### config.mk
export PLATFORM = asap7
export DESIGN_NAME = regfile_writeback
export DESIGN_NICKNAME = d
export VERILOG_FILES = /design/src/rtl/regfile_writeback.sv
export SDC_FILE = /design/constraint.sdc
export NUM_CORES = 1
export LEC_CHECK = 0
export BUFFER_PORTS_ARGS = -buffer_cell BUFx2_ASAP7_75t_R
export CORE_MARGIN = 1
export CORE_UTILIZATION = 40
export CORNER = BC
export DETAILED_ROUTE_END_ITERATION = 6
export GPL_ROUTABILITY_DRIVEN = 1
export PLACE_DENSITY = 0.62
export SLEW_MARGIN = 0
export SYNTH_ARGS = -nofsm -noshare
export SYNTH_HDL_FRONTEND = slang
export SYNTH_SLANG_ARGS = --single-unit
export TNS_END_PERCENT = 50
### constraint.sdc
# times in ps, capacitances in fF
create_clock -name clk -period 210 [get_ports clk]
set_input_delay 31.5 -clock clk [delete_from_list [all_inputs] [get_ports clk]]
set_output_delay 31.5 -clock clk [all_outputs]
set_load 1 [all_outputs]
### src/rtl/regfile_writeback.sv
`default_nettype none
// ============================================================================
//  Module   : regfile_writeback
//  Purpose  : Register-file write-back arbiter. Merges in-order load returns
//             (tracked by a 4-deep load-tag FIFO) with ALU results buffered
//             through a one-entry skid register, and drives a registered
//             register-file write port. Loads always win the write port.
//  Revision : 1.0 - initial release
// ============================================================================
module regfile_writeback (
  input  logic        clk,
  input  logic        rst,
  input  logic        i_alu_valid,
  input  logic [4:0]  i_alu_dest,
  input  logic [31:0] i_alu_data,
  output logic        o_alu_ready,
  input  logic        i_mem_req_valid,
  input  logic [4:0]  i_mem_req_dest,
  input  logic        i_mem_resp_valid,
  input  logic [31:0] i_mem_resp_data,
  output logic        o_reg_we,
  output logic [4:0]  o_reg_waddr,
  output logic [31:0] o_reg_wdata,
  output logic [31:0] o_pending,
  output logic        o_load_full,
  output logic        o_protocol_err
);

  localparam logic [2:0] c_DEPTH    = 3'd4;
  localparam logic       c_ST_EMPTY = 1'b0;
  localparam logic       c_ST_HELD  = 1'b1;

  // Load-tag FIFO state
  logic [4:0]  r_tag [0:3];
  logic [1:0]  r_wptr;
  logic [1:0]  r_rptr;
  logic [2:0]  r_count;

  // Skid state
  logic        r_state;
  logic        w_state_nxt;
  logic [4:0]  r_skid_dest;
  logic [31:0] r_skid_data;

  // Write-port registers and sticky error
  logic        r_reg_we;
  logic [4:0]  r_reg_waddr;
  logic [31:0] r_reg_wdata;
  logic        r_protocol_err;

  // Combinational control
  logic        w_full;
  logic        w_pop;
  logic        w_push;
  logic [4:0]  w_head;
  logic        w_alu_acc;
  logic        w_skid_load;
  logic        w_wr_valid;
  logic [4:0]  w_wr_addr;
  logic [31:0] w_wr_data;
  logic [1:0]  w_off;
  logic [31:0] w_pending;

  // FIFO handshake: a pop frees a slot in the same cycle, so a full FIFO can still push
  always_comb begin
    w_full    = (r_count == c_DEPTH);
    w_pop     = i_mem_resp_valid && (r_count != 3'd0);
    w_push    = i_mem_req_valid && (!w_full || w_pop);
    w_head    = r_tag[r_rptr];
    w_alu_acc = i_alu_valid && o_alu_ready;
  end

  // Load-tag FIFO storage, pointers and occupancy
  always_ff @(posedge clk or posedge rst) begin
    if (rst) begin
      for (int i = 0; i < 4; i++) r_tag[i] <= 5'd0;
      r_wptr  <= 2'd0;
      r_rptr  <= 2'd0;
      r_count <= 3'd0;
    end else begin
      if (w_push) begin
        r_tag[r_wptr] <= i_mem_req_dest;
        r_wptr        <= r_wptr + 2'd1;
      end
      if (w_pop) r_rptr <= r_rptr + 2'd1;
      case ({w_push, w_pop})
        2'b10:   r_count <= r_count + 3'd1;
        2'b01:   r_count <= r_count - 3'd1;
        default: r_count <= r_count;
      endcase
    end
  end

  // Sticky protocol error: dropped push on full FIFO or response with nothing outstanding
  always_ff @(posedge clk or posedge rst) begin
    if (rst) begin
      r_protocol_err <= 1'b0;
    end else if ((i_mem_req_valid && !w_push) || (i_mem_resp_valid && (r_count == 3'd0))) begin
      r_protocol_err <= 1'b1;
    end
  end

  // Skid state register
  always_ff @(posedge clk or posedge rst) begin
    if (rst) r_state <= c_ST_EMPTY;
    else     r_state <= w_state_nxt;
  end

  // Skid next state: fill when an accepted ALU result loses to a load, drain when the port is free
  always_comb begin
    w_state_nxt = r_state;
    case (r_state)
      c_ST_EMPTY: if (w_alu_acc && w_pop) w_state_nxt = c_ST_HELD;
      c_ST_HELD:  if (!w_pop)             w_state_nxt = c_ST_EMPTY;
      default:    w_state_nxt = c_ST_EMPTY;
    endcase
  end

  // Skid outputs: ready depends on state only, never on this cycle's inputs
  always_comb begin
    o_alu_ready = (r_state == c_ST_EMPTY);
    w_skid_load = (r_state == c_ST_EMPTY) && w_alu_acc && w_pop;
  end

  // Skid payload capture
  always_ff @(posedge clk or posedge rst) begin
    if (rst) begin
      r_skid_dest <= 5'd0;
      r_skid_data <= 32'd0;
    end else if (w_skid_load) begin
      r_skid_dest <= i_alu_dest;
      r_skid_data <= i_alu_data;
    end
  end

  // Write-port source select: load response, then held skid entry, then direct ALU
  always_comb begin
    w_wr_valid = 1'b0;
    w_wr_addr  = 5'd0;
    w_wr_data  = 32'd0;
    if (w_pop) begin
      w_wr_valid = 1'b1;
      w_wr_addr  = w_head;
      w_wr_data  = i_mem_resp_data;
    end else if (r_state == c_ST_HELD) begin
      w_wr_valid = 1'b1;
      w_wr_addr  = r_skid_dest;
      w_wr_data  = r_skid_data;
    end else if (w_alu_acc) begin
      w_wr_valid = 1'b1;
      w_wr_addr  = i_alu_dest;
      w_wr_data  = i_alu_data;
    end
  end

  // Registered write port; register 0 consumes the source but never asserts write enable
  always_ff @(posedge clk or posedge rst) begin
    if (rst) begin
      r_reg_we    <= 1'b0;
      r_reg_waddr <= 5'd0;
      r_reg_wdata <= 32'd0;
    end else if (w_wr_valid) begin
      r_reg_we    <= (w_wr_addr != 5'd0);
      r_reg_waddr <= w_wr_addr;
      r_reg_wdata <= w_wr_data;
    end else begin
      r_reg_we    <= 1'b0;
    end
  end

  // Pending mask: a slot is live when its distance from the read pointer is below the count
  always_comb begin
    w_pending = 32'd0;
    w_off     = 2'd0;
    for (int i = 0; i < 4; i++) begin
      w_off = 2'(i) - r_rptr;
      if ({1'b0, w_off} < r_count) w_pending[r_tag[i]] = 1'b1;
    end
    w_pending[0] = 1'b0;
  end

  assign o_pending      = w_pending;
  assign o_load_full    = w_full;
  assign o_reg_we       = r_reg_we;
  assign o_reg_waddr    = r_reg_waddr;
  assign o_reg_wdata    = r_reg_wdata;
  assign o_protocol_err = r_protocol_err;

endmodule
`default_nettype wire

==> impl_results.md, run 1 <==
* Worst EP required at around 180 ps
* Mean Syn Cell Area at 0.138 sq um
* Leak at slightly below 0.07 uW
* Crit path cell chain: BUFx3 -> AO21x1 -> AO221x2 -> NAND2x2 -> AND4x1 -> AO221x1 -> BUFx3
* Sequential-to-total area share from yosys stat at approximately two fifths
* Number of fill cells at 1,286
* RR Startpoint: r_rptr[1]
* GRT Total Usage at around 9.2%
* Slew Viols, Final at 0
* Fraction of layout cells with a size suffix above 1 at approximately 46%
* Cell area after layout at between 100 and 150 sq um
* Compound-Gate Fraction of Synth Area at approximately a third
* Final worst setup slack at -63.9 ps
* Core area at 232 sq um
* Share of synthesized cell area in and, or, nand and nor gates at between 10% and 20%
* Crit. Startpoint: r_count[1]
* Diodes inserted at 0
* Vias in the first global route at 7,189
* Root buffer cell: BUFx4
* Startpoint types: flop
* Reg2Reg Depth at 9
* Fin. Hold Viols at 0
* DP HPWL at between 1500 and 2000 microns
* Synth Cell Area at 94.6 sq um
* CTS clk-pin slew, worst paths at roughly 24 ps
* CTS tree: done
* #FFs+latches synth at between 100 and 150
* Clock power share at under 10%
* Xor/xnor share of the synthesized area at less than 1%
* Worst endpoint data arrival time at approximately 240 ps
* Worst r2r dst: o_reg_we
* M4 wire length at roughly 240 microns
* Critical Path Fanout Max at 5
* Max clock buf depth at 2
* Cell row count at 56
* Nets at 1,121
* Max_cap viols at 0
* Initial Util at between 40 and 50%
* R2R setup slack at -10 ps
* Critical path capture point type: output pin
* Synth Instances at between 600 and 700
* Worst Hold Class: input pin to flop
* Period Utilization, post-route at 130%
* Largest family of logic cells by synthesized area: compound AO/OA/AOI/OAI gates
* # IOs at 152
* Crit path max-delay family: compound AO/OA/AOI/OAI gates
* Fin Setup TNS at -2005 ps
* Max Freq at between 3 and 4 GHz
* DRC errors left at 0
* Initial detailed-routing violation count at 211
* Pwr Total at slightly below 5000 uW
* Largest net degree at the start of global routing at 66
* Reg power frac at between 30% and 40%
* Global-route wire length before repair at approximately 3600 microns
* Die area at around 300 sq um
* Routability cong. at 0.586
* Switching share of total power at slightly below 40%
* Final WL at 2450 microns
* Last element of the critical path: o_pending[19]
* Distinct cells, synth at 32
* CTS Buf Count at 9
* Detail Route Antenna Nets at 0
* Clock Sinks at approximately 100
* Combinational share of power at between 50% and 60%
* NetSw at 1910 uW
* I/O Buffers at 150
* CP most frequent cell: BUFx3
* Slew @ Worst Pin at ~190 ps
* Final count of negative-setup-slack endpoints at between 60 and 70
* Ys Warns at 1
* Critical path class: flop to output pin
* Peak VDD IR at 8690 uV
* P&R area growth vs syn at 33.9%
* Avg Vias per Cell at between 7 and 8
* CP max stage delay at 48 ps
* Slowest stage cell, crit path: DFFASRHQNx1
* Max H-tree Level at 3
* M2 wire length at ~900 microns
* Detail Route M3 WL at between 1000 and 1500 microns
* Tmin final at approximately 270 ps
* Die span in x at roughly 17 microns
* WP buf/inv at 2
* Worst rel slew slack at between 40% and 50%
* Drt pass-1 iters at 4
* Cell Int Power at roughly 3000 uW
* Die height at roughly 17 microns
* Detailed-route via count at 8,247
* Post-DP Area at roughly 110 sq um
* Drt wl/cell at 2.11 microns
* Critical Path Stages at 7
* Power per cell area at slightly below 40,000 nW/um^2
* Worst-Skew Late Latency at 52 ps
* Clock skew at approximately 4.9 ps
* Adder-cell share of the synthesized area at 0.139%
* Violated checks: setup timing
* Status: finished with violations
* RSZ-0062 raised after global routing: yes
* Setup WS pre-CTS at -8.83 ps
* GRT overflow at 0
-- cell usage in the layout, fill, tap and decap left out, types with 16 or more instances in the layout --
| master | instances |
|---|---|
| BUFx3 | 68 |
| NOR2x1 | 16 |
| NAND2x1 | 45 |
| NAND2x2 | 21 |
| OA21x2 | 64 |
| BUFx2 | 200 |
| OA211x2 | 46 |
| AND3x1 | 27 |
| BUFx6f | 20 |
| AO21x1 | 53 |
| DFFASRHQNx1 | 104 |
| AO22x1 | 28 |
| AO221x1 | 61 |
| TIEHIx1 | 104 |
| INVx1 | 99 |
-- worst min-delay path by stage --
stage	start	depth (start not counted)	slack, ps	end
after CTS	rst	3	2	o_protocol_err
after global routing	i_mem_resp_data[19]	3	2	o_reg_wdata[19]
after floorplan	i_mem_req_dest[1]	1	36	r_tag[6]
final	i_alu_data[22]	3	5	r_skid_data[22]
after global placement	o_protocol_err	2	46	o_protocol_err
after detailed placement	o_protocol_err	2	47	o_protocol_err
-- power groups by stage --
stage	clock, uW	sequential (uW)	combinational [uW]
after floorplan	0	1530	2050
after global placement	0	1600	2530
after detailed placement	0	1610	2530
after CTS	406	1580	2650
after global routing	425	1630	3000
final	401	1610	2880
-- state kept, by name, indices dropped and copies added (netlist names) --
name	cells
o_reg_wdata	32
r_skid_data	32
r_tag	20
o_reg_waddr	5
r_skid_dest	5
r_count	3
r_rptr	2
r_wptr	2
o_protocol_err	1
o_reg_we	1
r_state	1
-- stage by stage --
| stage | util (%) | cells | hold WS (ps) |
|---|---|---|---|
| after floorplan | - | 788 | 36.4 |
| after global placement | 48.8 | 1038 | 46.5 |
| after detailed placement | 48.8 | 1038 | 47.1 |
| after CTS | 52.3 | 1132 | 1.60 |
| after global routing | 54.6 | 1159 | 1.72 |
| final | 54.6 | 1159 | 5.31 |
-- synthesized netlist by cell type --
library cell,n,share of area [%]
OA22x2,1,0.15
AO221x1,62,9.6
NOR2x1,17,1.6
AND3x1,31,2.9
OAI21x1,2,0.25
BUFx6f,8,1.2
OA21x2,64,6.9
INVx1,100,4.6
AND2x4,1,0.15
OA211x2,46,5.7
OR4x1,1,0.11
OR5x1,1,0.12
INVx2,1,0.062
AND2x2,10,0.93
TIELOx1,1,0.046
DFFASRHQNx1,104,42
AO211x2,2,0.49
BUFx2,35,2.7
NAND2x2,2,0.31
AO31x2,1,0.25
OR2x2,1,0.093
XNOR2x2,4,0.68
NAND3x2,1,0.31
OR3x1,14,1.3
AOI221x1,1,0.22
MAJx2,1,0.14
AO22x1,31,4.3
BUFx3,13,1.2
NAND2x1,63,5.8
AO21x1,53,4.9
TIEHIx1,1,0.046
AND4x1,12,1.3
-- cell type report --
| cell class | count | area (sq um) | share of cell area [%] |
|---|---|---|---|
| Tap cell | 112 | 3.27 | 2.58 |
| Inverter | 101 | 4.45 | 3.51 |
| Sequential cell | 104 | 39.4 | 31.1 |
| Timing Repair Buffer | 298 | 25.7 | 20.3 |
| Clock inverter | 5 | 0.700 | 0.553 |
| Multi-Input combinational cell | 423 | 47.4 | 37.5 |
| Tie cell | 105 | 4.59 | 3.63 |
| Clock buffer | 11 | 1.06 | 0.840 |
-- worst register-to-register path: cells and delay by family (launching register included) --
family / cells / stage delay [ps]
compound gates: 3 / 61
buf+inv: 4 / 60
flops: 1 / 55
simple gates: 2 / 38
-- logic make-up (layout without fill, tap and decap cells) --
group / Yosys count / in the layout
fa+ha+maj: 1 / 1
flops: 104 / 104
compound gates: 263 / 263
simple gates: 154 / 155
xor+xnor: 4 / 4
buf+inv: 157 / 415
other cells: 2 / 105
-- metal layers --
metal  part of all wire [%]  track usage (%)
M2                       37             21.1
M3                       49             18.3
M4                      9.6             2.82
M5                      3.9             2.77
M6                        0                0
M7                        0                0
-- what timing repair did --
action,in CTS,in global routing
endpoints found under the setup margin,34,106
pin swaps,29,23
gates cloned,1,11
hold buffers,74,1
gates resized for setup,30,65
endpoints found under the hold margin,89,6
setup buffers,3,15
(Power assumes the default switching activity.)
==> run 2: changes to the inputs <==
--- a/config.mk
+++ b/config.mk
@@ -11,7 +11,7 @@
 export CORNER = BC
 export DETAILED_ROUTE_END_ITERATION = 6
 export GPL_ROUTABILITY_DRIVEN = 1
-export PLACE_DENSITY = 0.62
+export PLACE_DENSITY = 0.6
 export SLEW_MARGIN = 0
 export SYNTH_ARGS = -nofsm -noshare
 export SYNTH_HDL_FRONTEND = slang
==> constraint.sdc (replaced) <==
# times in ps, capacitances in fF
create_clock -name clk -period 286 [get_ports clk]
set_input_delay 42.9 -clock clk [delete_from_list [all_inputs] [get_ports clk]]
set_output_delay 42.9 -clock clk [all_outputs]
set_load 1 [all_outputs]
==> run 2 against run 1 <==
Against the previous run: the flow still finishes with violations (setup timing); register-to-register slack improved by 65 ps; clock-buffer cell count unchanged; setup slack improved by 59 ps; flip-flop and latch count is the same; sequential power is 27% lower; via count is 9.3% lower; largest power group unchanged.
==> impl_results.md, run 2 (synthesized netlist as in run 1, its figures left out) <==
* Status: finished with violations
* Violated checks: setup timing
* Cell row count at 56 (unchanged)
* CTS Buf Count at 9 (unchanged)
* Slowest stage cell, crit path: DFFASRHQNx1
* Clock power share at 8.8% (+0.6 points)
* Die area at 302 sq um (unchanged)
* I/O Buffers at 150 (unchanged)
* DP HPWL at 1680 microns (-1.4%)
* Power per cell area at 28,900 nW/um^2 (-25%)
* Vias in the first global route at 6,792 (-5.5%)
* Clock skew at 4.15 ps (-0.721 ps)
* Avg Vias per Cell at 7.20 (+1.2%)
* DRC errors left at 0 (unchanged)
* Global-route wire length before repair at 3510 microns (-3.3%)
* CTS tree: done
* Clock Sinks at 104 (unchanged)
* GRT Total Usage at 8.97% (-0.23 points)
* Leak at 0.0555 uW (-19%)
* Slew Viols, Final at 0 (unchanged)
* Detailed-route via count at 7,476 (-9.3%)
* Area of the multi-input gates at 46.0 sq um (-3.1%)
* Max H-tree Level at 3 (unchanged)
* Drt wl/cell at 2.18 microns (+3.0%)
* Worst Hold Class: input pin to async pin
* Initial detailed-routing violation count at 223 (+5.7%)
* Final WL at 2260 microns (-7.8%)
* Worst rel slew slack at 74.0% (+32 points)
* Max_cap viols at 0 (unchanged)
* Most frequent cells in the layout: BUFx2 (128), DFFASRHQNx1 (104), TIEHIx1 (104), INVx1 (99), OA21x2 (64)
* Cell Int Power at 1990 uW (-33%)
* Fin Setup TNS at -29.2 ps (+1976 ps)
* Max clock buf depth at 2 (unchanged)
* Final count of negative-setup-slack endpoints at 14 (-80%)
* Storage element area at 39.4 sq um (unchanged)
* Crit path cell chain: AND2x2 -> AO221x2 -> NAND2x2 -> AND4x1 -> AO221x1 -> BUFx3
* NetSw at 1290 uW (-32%)
* Nets at 1,001 (-11%)
* Max Freq at 3.43 GHz
* Final worst setup slack at -5.16 ps (+58.7 ps)
* RSZ-0062 raised after global routing: yes
* Combinational share of power at 55.2% (-3.8 points)
* Startpoint types: flop
* Drt pass-1 iters at 4 (unchanged)
* Switching share of total power at 39.3% (+0.30 points)
* Reg power frac at 36.0% (+3.2 points)
* Fin. Hold Viols at 0 (unchanged)
* Peak VDD IR at 7220 uV (-17%)
* Detail Route Antenna Nets at 0 (unchanged)
* Largest net degree at the start of global routing at 45 (-32%)
* Worst-Skew Late Latency at 50 ps (about the same)
* Die span in x at 17.4 microns (unchanged)
* Routability cong. at 0.606 (+3.4%)
* Critical Path Fanout Max at 6 (+1)
* CTS clk-pin slew, worst paths at 23 ps (about the same)
* Period Utilization, post-route at 102%
* Diodes inserted at 0 (unchanged)
* Cell area after layout at 114 sq um (-10%)
* Most common cell after layout, fill and taps aside: BUFx2
* Worst EP required at 243 ps (+65 ps)
* # IOs at 152 (unchanged)
* Critical path class: flop to output pin
* CP max stage delay at 56 ps (+8 ps)
* Core area at 232 sq um (unchanged)
* GRT overflow at 0 (unchanged)
* Post-DP Area at 111 sq um (-2.2%)
* P&R area growth vs syn at 20.1%
* Initial Util at 40.8% (unchanged)
* CTS hold repair buffers at 0 (-100%)
* Critical path capture point type: output pin
* Worst endpoint data arrival time at 248 ps (+6 ps)
* Tmin final at 291 ps
* Die height at 17.4 microns (unchanged)
* Layout Utilization at 49.0% (-5.6 points)
* Slew @ Worst Pin at 83.1 ps (-103 ps)
* Number of fill cells at 1,285 (-0.078%)
* Root buffer cell: BUFx4
* Fraction of layout cells with a size suffix above 1 at 36.2% (-9.8 points)
==> run 2: changes by cell type in the layout (fill, tap and decap cells not counted), moves of 2 or more <==
cell,change
NAND2x2,-18
NAND2x1,+18
BUFx6f,-13
AND3x1,+2
BUFx3,-25
AND3x4,-2
BUFx4f,-3
AO22x2,-2
BUFx2,-72
AND4x1,+2
AND4x2,-2
AO22x1,+2
BUFx12f,-7
==> run 2: layer usage <==
metal  global-route usage (%)  vias up  wire length (microns)
M4                       3.07       95                    224
M7                          0        -                      0
M2                       20.1     4096                    854
M1                          -     2813                      -
M6                          0        0                      0
M3                       18.2      472                   1110
M5                       2.44        0                     75
==> run 2: worst paths after layout <==
check / from / end / slack [ps] / cells after the start
max reg2reg: r_count[0] / o_reg_wdata[21] / 55 / 8
min reg2reg: o_protocol_err / o_protocol_err / 46 / 2
min: rst / o_reg_wdata[2] / 3 / 2
min in group clk: i_alu_data[22] / r_skid_data[22] / 5 / 2
max in group asynchronous: rst / o_reg_wdata[26] / 218 / 3
max: r_count[1] / o_pending[23] / -5 / 6
==> run 2: through the flow <==
step / setup WS, ps / power, uW / hold slack [ps] / std cells
3_3_place_gp: 44.7 / 2940 / 46.8 / 1014
2_1_floorplan: 51.8 / 2640 / 46.8 / 788
6_report: -5.16 / 3290 / 2.73 / 1038
5_1_grt: -11.3 / 3410 / 0.869 / 1038
3_5_place_dp: 43.6 / 2940 / 46.4 / 1014
4_1_cts: -3.24 / 3270 / 2.84 / 1035
==> run 2: cell type report <==
cell class / instances / share of cell area (%)
multi-input combinational: 423 / 40.5
sequential: 104 / 34.7
timing repair buffer: 178 / 12.5
tie: 105 / 4.04
inverter: 101 / 3.91
tap: 112 / 2.88
clock buffer: 11 / 1.03
clock inverter: 4 / 0.488
==> run 2: worst max-delay path: cells and delay by family, from the launching register on <==
kind | cells | cell delay (ps)
DFF | 1 | 56
AOI/OAI and AO/OA | 2 | 56
buffers and inverters | 1 | 13
and+or+nand+nor | 3 | 72
==> run 2: timing repair <==
| item | in CTS | in global routing |
|---|---|---|
| pin swaps | 16 | 14 |
| gates resized for setup | 15 | 14 |
| setup endpoints to repair | 31 | 31 |
| hold endpoints to repair | 0 | 0 |
| setup buffers | 5 | 3 |
| cloned | 1 | 0 |
==> run 2: power by group through the flow <==
stage	Clock [uW]	Sequential, uW	Combinational, uW
2_1_floorplan	0	1130	1510
3_3_place_gp	0	1210	1730
3_5_place_dp	0	1210	1730
4_1_cts	296	1180	1790
5_1_grt	307	1200	1900
6_report	290	1180	1810
